`src/rtl/salu_issue_arbiter.sv`:
```
// Round-robin issue arbiter in front of the scalar ALU. s_nop and s_endpgm retire locally as
// per-wave stalls and completions; every other granted instruction goes to a registered slot.
module salu_issue_arbiter #(
  parameter int unsigned NUM_WAVES = 4,
  parameter int unsigned INSTR_W   = 32,
  localparam int unsigned WID_W    = (NUM_WAVES > 1) ? $clog2(NUM_WAVES) : 1
) (
  input  logic                           clk,
  input  logic                           rst_n,
  input  logic [NUM_WAVES-1:0]           req_valid,
  input  logic [NUM_WAVES*INSTR_W-1:0]   req_instr,
  output logic [NUM_WAVES-1:0]           req_ready,
  input  logic [NUM_WAVES-1:0]           wave_launch,
  output logic [NUM_WAVES-1:0]           wave_done,
  output logic                           salu_valid,
  output logic [INSTR_W-1:0]             salu_instr,
  output logic [WID_W-1:0]               salu_wave_id,
  input  logic                           salu_ready
);

  logic [NUM_WAVES-1:0][3:0] r_stall;
  logic [NUM_WAVES-1:0]      r_done;
  logic [NUM_WAVES-1:0]      r_wave_done;
  logic [WID_W-1:0]          r_rr_ptr;
  logic                      r_salu_valid;
  logic [INSTR_W-1:0]        r_salu_instr;
  logic [WID_W-1:0]          r_salu_wave_id;

  logic [NUM_WAVES-1:0] w_eligible;
  logic                 w_slot_free;
  logic                 w_grant_vld;
  logic [WID_W-1:0]     w_grant_id;
  int unsigned          w_idx;
  logic [INSTR_W-1:0]   w_g_instr;
  logic                 w_is_sopp;
  logic                 w_is_nop;
  logic                 w_is_end;
  logic                 w_grant_fwd;
  logic [3:0]           w_nop_cnt;
  logic [WID_W-1:0]     w_rr_next;

  assign w_slot_free = ~r_salu_valid | salu_ready;

  always_comb begin
    for (int w = 0; w < NUM_WAVES; w++) begin
      w_eligible[w] = req_valid[w] & ~r_done[w] & (r_stall[w] == 4'd0);
    end
  end

  // First eligible wave at or after rr_ptr, wrapping; reset low blocks any grant.
  always_comb begin
    w_grant_vld = 1'b0;
    w_grant_id  = '0;
    w_idx       = 0;
    for (int i = 0; i < NUM_WAVES; i++) begin
      w_idx = (int'(r_rr_ptr) + i) % NUM_WAVES;
      if (!w_grant_vld && w_eligible[WID_W'(w_idx)]) begin
        w_grant_vld = 1'b1;
        w_grant_id  = WID_W'(w_idx);
      end
    end
    w_grant_vld = w_grant_vld & w_slot_free & rst_n;
  end

  always_comb begin
    for (int w = 0; w < NUM_WAVES; w++) begin
      req_ready[w] = w_grant_vld && (w_grant_id == WID_W'(w));
    end
  end

  assign w_g_instr   = req_instr[w_grant_id*INSTR_W +: INSTR_W];
  assign w_is_sopp   = (w_g_instr[31:23] == 9'b1_0111_1111);
  assign w_is_nop    = w_is_sopp && (w_g_instr[22:16] == 7'd0);
  assign w_is_end    = w_is_sopp && (w_g_instr[22:16] == 7'd1);
  assign w_grant_fwd = w_grant_vld & ~w_is_nop & ~w_is_end;
  assign w_nop_cnt   = (w_g_instr[3:0] == 4'hF) ? 4'hF : w_g_instr[3:0] + 4'd1;
  assign w_rr_next   = (w_grant_id == WID_W'(NUM_WAVES - 1)) ? '0 : w_grant_id + WID_W'(1);

  always_ff @(posedge clk or negedge rst_n) begin
    if (!rst_n) begin
      r_rr_ptr       <= '0;
      r_salu_valid   <= 1'b0;
      r_salu_instr   <= '0;
      r_salu_wave_id <= '0;
    end else begin
      if (w_grant_vld) r_rr_ptr <= w_rr_next;
      if (w_grant_fwd) begin
        r_salu_valid   <= 1'b1;
        r_salu_instr   <= w_g_instr;
        r_salu_wave_id <= w_grant_id;
      end else if (w_slot_free) begin
        r_salu_valid <= 1'b0;
      end
    end
  end

  // Launch overrides a same-cycle local instruction to the same wave (and hides its done pulse).
  always_ff @(posedge clk or negedge rst_n) begin
    if (!rst_n) begin
      r_stall     <= '0;
      r_done      <= '0;
      r_wave_done <= '0;
    end else begin
      for (int w = 0; w < NUM_WAVES; w++) begin
        r_wave_done[w] <= 1'b0;
        if (wave_launch[w]) begin
          r_done[w]  <= 1'b0;
          r_stall[w] <= 4'd0;
        end else if (req_ready[w] && w_is_nop) begin
          r_stall[w] <= w_nop_cnt;
        end else if (req_ready[w] && w_is_end) begin
          r_done[w]      <= 1'b1;
          r_wave_done[w] <= 1'b1;
        end else if (r_stall[w] != 4'd0) begin
          r_stall[w] <= r_stall[w] - 4'd1;
        end
      end
    end
  end

  assign wave_done    = r_wave_done;
  assign salu_valid   = r_salu_valid;
  assign salu_instr   = r_salu_instr;
  assign salu_wave_id = r_salu_wave_id;

endmodule

```
`config.mk`:
```
export PLATFORM = ihp-sg13g2
export DESIGN_NAME = salu_issue_arbiter
export DESIGN_NICKNAME = d
export VERILOG_FILES = /design/src/rtl/salu_issue_arbiter.sv
export SDC_FILE = /design/constraint.sdc
export NUM_CORES = 1
export LEC_CHECK = 0
export BUFFER_PORTS_ARGS = -buffer_cell sg13g2_buf_4
export CAP_MARGIN = 20
export CORE_MARGIN = 24
export CORE_UTILIZATION = 46
export CTS_CLUSTER_SIZE = 6
export DETAILED_ROUTE_END_ITERATION = 10
export PLACE_DENSITY_LB_ADDON = 0.05
export REMOVE_ABC_BUFFERS = 1
export SYNTH_ARGS = -nofsm -noshare
export SYNTH_HDL_FRONTEND = slang
export SYNTH_SLANG_ARGS = --single-unit
```
`constraint.sdc`:
```
create_clock -name clk -period 2.2 [get_ports clk]
set_input_delay 0.22 -clock clk [delete_from_list [all_inputs] [get_ports clk]]
set_output_delay 0.22 -clock clk [all_outputs]
set_load 0.02 [all_outputs]
```
==> metrics.txt, run 1 <==
Tmin final 2215 ps; Mapped Area 0.007098 mm2; Worst Path Required 2410 ps; Post-DRT Antenna Nets 0; RSZ-0062 raised after global routing true; Die X 172.2 um; largest net degree at the start of global routing 17; Final Cycle Share 1.007; Setup CP Type register to register; max cap viols 0; drt drc 0; most common cell after layout, fill and taps aside buf_4; fin area 0.01105 mm2; clock power share 0.122; total core area 0.01498 mm2; final slew viol count 0; Worst-path clk slew 30 ps; worst setup margin -14.83 ps; Metal4 routed wirelength 561 um; row count 32; failing checks max-fanout violations, negative setup slack; Die H 172.2 um; TAP cells 0; wl on Metal2 11,250 um; sequential power share 0.315; Area Growth Syn to Fin 55.67%; crit-path max cell delay 280 ps; CTS tree built; DR iter-0 viols 260; vias in the first global route 4,115; total routed wirelength 20,860 um; Final nets 798; CTS Buf Count 17; number of buffer and inverter stages on the critical path 5; Largest delay share family, worst path simple AND/OR/NAND/NOR gates; most frequent cells in the layout buf_4 (186), buf_1 (78), dfrbpq_1 (55), o21ai_1 (34), buf_8 (30); max-fanout violation count 1; Metal3 Routed Length 9055 um; CTS Buffer Depth 2; grt ovf 0; Int Pwr 4.945 mW; hold crit path type input pin to register; Worst-Margin Slew 250.0 ps; RePlAce Congestion 0.5769; CP Cell Sequence or4_1 -> nor3_2 -> nand2_1 -> nand3_1 -> buf_8 -> buf_2 -> mux4_1 -> or3_1 -> nor4_2 -> buf_4 -> nor2_2 -> buf_8 -> buf_16 -> mux2_1; PortBufs 181; Critical Path Most Common Cell buf_8; Leakage 361.3 nW; detailed placement HPWL 17,190 um; headroom to the max-slew limit 0.9003; R2R setup slack -10 ps; post-synthesis sequential area ratio 0.4210; drt first pass iters 4; ant diodes 0; CP Capture Type register; synth warn 1; Hold WS 39.58 ps; status finished, violations left; placed instance count 597; maximum clock rate 451.5 MHz; initial antenna violation count 0; post-route insts no fill 660; mean routed wirelength per cell 31.61 um; CTS Sinks 61; DP Area 0.009930 mm2; Max VDD drop 10,130 uV; Avg Inst Size Synth 19.03 um2; Psw 2.227 mW; Layout Skew 3.496 ps; Worst EP arrival 2430 ps; Comb power frac 0.563; Top-Level Pins 182; gate count of the mapped netlist 373; Synth cell types 37; pwr/cell area 649.1 mW/mm2; Critical-path top delay cell or4_1; H-tree Lvls 4; pre-CTS setup slack -145.9 ps; first-pass GRT wire length 30,190 um; die area 0.02966 mm2; flops & latches, synth 61; all-layer global routing usage 0.09331; CP startpoint kind register; latest clock arrival within the worst-skew pair 330 ps; Hold Fails Final Rpt 0; Starting Density 0.4738; CTS Root Cell buf_4; final setup TNS -46.57 ps; vias per cell 5.862; Final Setup Violations 10; Vias 3,869; Sw Share 0.3106; Primary FF master, synth dfrbpq_1; share of cells above drive strength 1 0.4167; Crit Path Max Fanout 8
repair_timing:
item	CTS	global route
cloned	0	0
gates resized for setup	16	45
setup buffers	20	25
hold endpoints to repair	0	1
hold buffers	0	1
pin swaps	12	40
endpoints found under the setup margin	54	63
layer usage:
metal,track usage,share of wire
Metal2,0.2342,0.54
Metal3,0.1485,0.43
Metal5,0,0
Metal4,0,0.027
worst paths after layout:
check	from	end	depth (start not counted)
setup / recovery	r_stall[0]	salu_instr[3]	14
hold / removal	wave_launch[1]	r_done[1]	2
setup reg to reg	r_stall[0]	salu_instr[3]	14
hold reg to reg	salu_instr[25]	salu_instr[25]	2
max in group asynchronous	rst_n	salu_instr[3]	5
min in group asynchronous	rst_n	salu_instr[31]	1
cells in the mapped netlist (2+ instances only):
| cell | number | share of area |
|---|---|---|
| inv_1 | 27 | 0.021 |
| and2_1 | 8 | 0.010 |
| nor4_2 | 6 | 0.018 |
| nand4_1 | 10 | 0.015 |
| nand2b_1 | 6 | 0.0077 |
| nor2b_1 | 5 | 0.0064 |
| buf_1 | 10 | 0.010 |
| and3_1 | 7 | 0.013 |
| buf_4 | 8 | 0.016 |
| nor3_1 | 13 | 0.017 |
| nor3_2 | 4 | 0.0092 |
| mux4_1 | 24 | 0.13 |
| nand3_1 | 13 | 0.017 |
| o21ai_1 | 34 | 0.043 |
| nand3b_1 | 4 | 0.0072 |
| dfrbpq_1 | 61 | 0.42 |
| or2_1 | 15 | 0.019 |
| a22oi_1 | 6 | 0.0092 |
| nor2_1 | 10 | 0.010 |
| a221oi_1 | 8 | 0.016 |
| buf_8 | 4 | 0.013 |
| mux2_1 | 29 | 0.074 |
| or2_2 | 2 | 0.0031 |
| buf_16 | 3 | 0.019 |
| or4_1 | 3 | 0.0061 |
| or3_1 | 4 | 0.0072 |
| a21oi_1 | 8 | 0.010 |
| nor4_1 | 4 | 0.0061 |
| nand2_1 | 26 | 0.027 |
| buf_2 | 4 | 0.0051 |
state kept, by name (all words and copies together), names as in the netlist:
name / cells
salu_valid: 1
r_rr_ptr: 2
wave_done: 4
salu_wave_id: 2
r_stall: 16
salu_instr: 32
r_done: 4
stage by stage:
stage	power [mW]	utilization
2_1_floorplan	4.617	-
3_5_place_dp	5.849	0.6629
6_report	7.172	0.7376
3_3_place_gp	5.779	0.6629
5_1_grt	7.568	0.7376
4_1_cts	6.887	0.7051
power groups by stage:
stage | logic, mW | clock network, mW | registers [mW]
4_1_cts | 3.75 | 0.883 | 2.26
6_report | 4.04 | 0.873 | 2.26
3_5_place_dp | 3.59 | 0 | 2.26
5_1_grt | 4.34 | 0.934 | 2.30
3_3_place_gp | 3.53 | 0 | 2.25
2_1_floorplan | 2.21 | 0 | 2.41
cell type report:
cell class	count	area [um2]
fillers	623	3930
repair buffers	296	3906
multi-input cells	256	3587
flip-flops and latches	61	2999
clock buffers	17	391.9
inverters	27	148.8
clock inverters	3	16.33
logic make-up (layout without fill, tap and decap cells):
kind of cell	Yosys count	after routing	synth area share
simple gates	145	145	0.2081
mux	53	53	0.2030
compound gates	57	57	0.08100
xor+xnor	1	1	0.002045
buf+inv	56	343	0.08487
flops	61	61	0.4210
No activity file was read; power rests on OpenSTA's default activity.
==> run 2, diff against run 1 <==
- BUFFER_PORTS_ARGS: -buffer_cell sg13g2_buf_4 -> -buffer_cell sg13g2_buf_2
- CORE_ASPECT_RATIO: unset -> 2
- SKIP_CTS_REPAIR_TIMING: unset -> 1
==> run 2 against run 1 <==
Net effect: the run still ends with max-fanout violations, negative setup slack unresolved; non-clock buffer count rose by 35; via count is 3.5% higher; sequential power about the same; largest power group unchanged; maximum frequency is 4.7% lower; total power is 6.6% higher; setup slack got worse by 110 ps; final area fell by 4.1%; first-iteration DRC count decreased by 9.2%; worst hold slack improved by 14 ps; die area increased by 2.4%; clock skew up 0.86 ps; utilization shrank 2.5 points.
==> metrics.txt, run 2 (synthesis gave the netlist of run 1 again) <==
status finished, violations left; failing checks max-fanout violations, negative setup slack; vias per cell 5.760; most frequent cells in the layout buf_2 (197), buf_1 (113), dfrbpq_1 (59), o21ai_1 (34), inv_1 (30); final slew viol count 0; Worst-path clk slew 30 ps; total power 7.646 mW; initial antenna violation count 0; Post-DRT Antenna Nets 0; CTS Root Cell buf_8; worst setup margin -125.2 ps; Hold Path End wave_done[0]; crit-path max cell delay 250 ps; die area 0.03038 mm2; Worst EP arrival 2500 ps; Die H 223.7 um; post-route insts no fill 695; drt drc 0; Vias 4,003; Starting Density 0.4777; latest clock arrival within the worst-skew pair 290 ps; Layout Skew 4.357 ps; CP Cell Sequence or4_1 -> buf_8 -> nor4_2 -> buf_2 -> nor2_2 -> and3_1 -> a221oi_1 -> buf_1 -> buf_1 -> buf_1 -> buf_1 -> buf_1 -> buf_1 -> buf_1 -> buf_1 -> buf_1 -> buf_1 -> buf_1 -> buf_1 -> buf_1 -> buf_1 -> nand2_1 -> mux2_1; RSZ-0062 raised after global routing true; Worst-Margin Slew 239.1 ps; max-fanout violation count 1; r2r worst-path depth 23; hold crit path type input pin to register; maximum clock rate 430.1 MHz; row count 45; drt first pass iters 4; detailed placement HPWL 17,710 um; Area Growth Syn to Fin 49.26%; pre-CTS setup slack -228.8 ps; Critical-path top delay cell or4_1; CTS Sinks 61; Worst Path Required 2370 ps; Final Setup Violations 53; CTS Buffer Depth 2; largest net degree at the start of global routing 17; Final nets 833; CP startpoint kind register; Top-Level Pins 182; H-tree Lvls 4; R2R setup slack -130 ps; Final Cycle Share 1.057; max FFs per register 32; r2r startpoint r_stall[3]; RePlAce Congestion 0.6478; TAP cells 0; headroom to the max-slew limit 0.9046; Max VDD drop 7378 uV; most common cell after layout, fill and taps aside buf_2; Hold WS 53.93 ps; Critical Path Most Common Cell buf_1; share of cells above drive strength 1 0.3871; pwr/cell area 721.7 mW/mm2; CP Capture Type register; PortBufs 181; CTS Buf Count 17; Setup CP Type register to register; Die X 135.8 um; Hold Crit Depth 2; all-layer global routing usage 0.09296; Tmin final 2325 ps; fin area 0.01059 mm2; first-pass GRT wire length 30,110 um; hold_sp wave_launch[0]; placed instance count 639; DP Area 0.009174 mm2; Hold Fails Final Rpt 0; Crit Path Max Fanout 4; Leakage 365.4 nW; CTS tree built; reg2reg end salu_instr[20]; total core area 0.01486 mm2; DR iter-0 viols 236; total routed wirelength 21,180 um; ant diodes 0; grt ovf 0; mean routed wirelength per cell 30.47 um; max cap viols 0; vias in the first global route 4,049
run 2: cell types whose count changed in the layout (fill, tap and decap cells not counted), sizes merged:
cell,change
dlygate4sd3,-1
buf,+36
run 2: worst max-delay path by stage:
stage	to	start	slack [ps]
global placement	r_stall[10]	r_stall[8]	-150
global route	salu_instr[20]	r_stall[7]	-280
floorplan	salu_wave_id[1]	r_stall[12]	-1410
detailed placement	r_stall[10]	r_stall[8]	-230
finish	salu_instr[20]	r_stall[3]	-130
CTS	r_stall[10]	r_stall[8]	-240
run 2: metal layers:
layer   wire (um)  up-vias  share of wire  track usage
Metal2      11100     1797           0.52       0.2344
Metal5         58        -         0.0027            0
Metal4       1103        5          0.052     0.004112
Metal1          -     2085              -            -
Metal3       8919      116           0.42       0.1420
run 2: final cells by class:
cell class	instances	area (um2)
clock buffer	17	749.3
clock inverter	3	16.33
fill	661	4266
inverter	27	147.0
multi-input combinational	256	3576
sequential	61	2992
timing repair buffer	331	3114
run 2: report_power, final:
part           total, mW  internal [mW]  switching, mW
clock network       1.49           1.09          0.402
logic               3.91           2.14           1.77
registers           2.24           2.09          0.152
total               7.65           5.32           2.33
run 2: worst max-delay path: cells and delay by family, from the launching register on:
family          cells  cell delay, ps
mux                 1             120
flops               1             180
simple gates        5             580
compound gates      1             110
buf+inv            16            1200
run 2: per-stage QoR:
stage | utilization | setup TNS [ps]
global placement | 0.6173 | -4715
global route | 0.7129 | -11290
detailed placement | 0.6173 | -8331
CTS | 0.6689 | -8847
floorplan | - | -71440
finish | 0.7129 | -3573
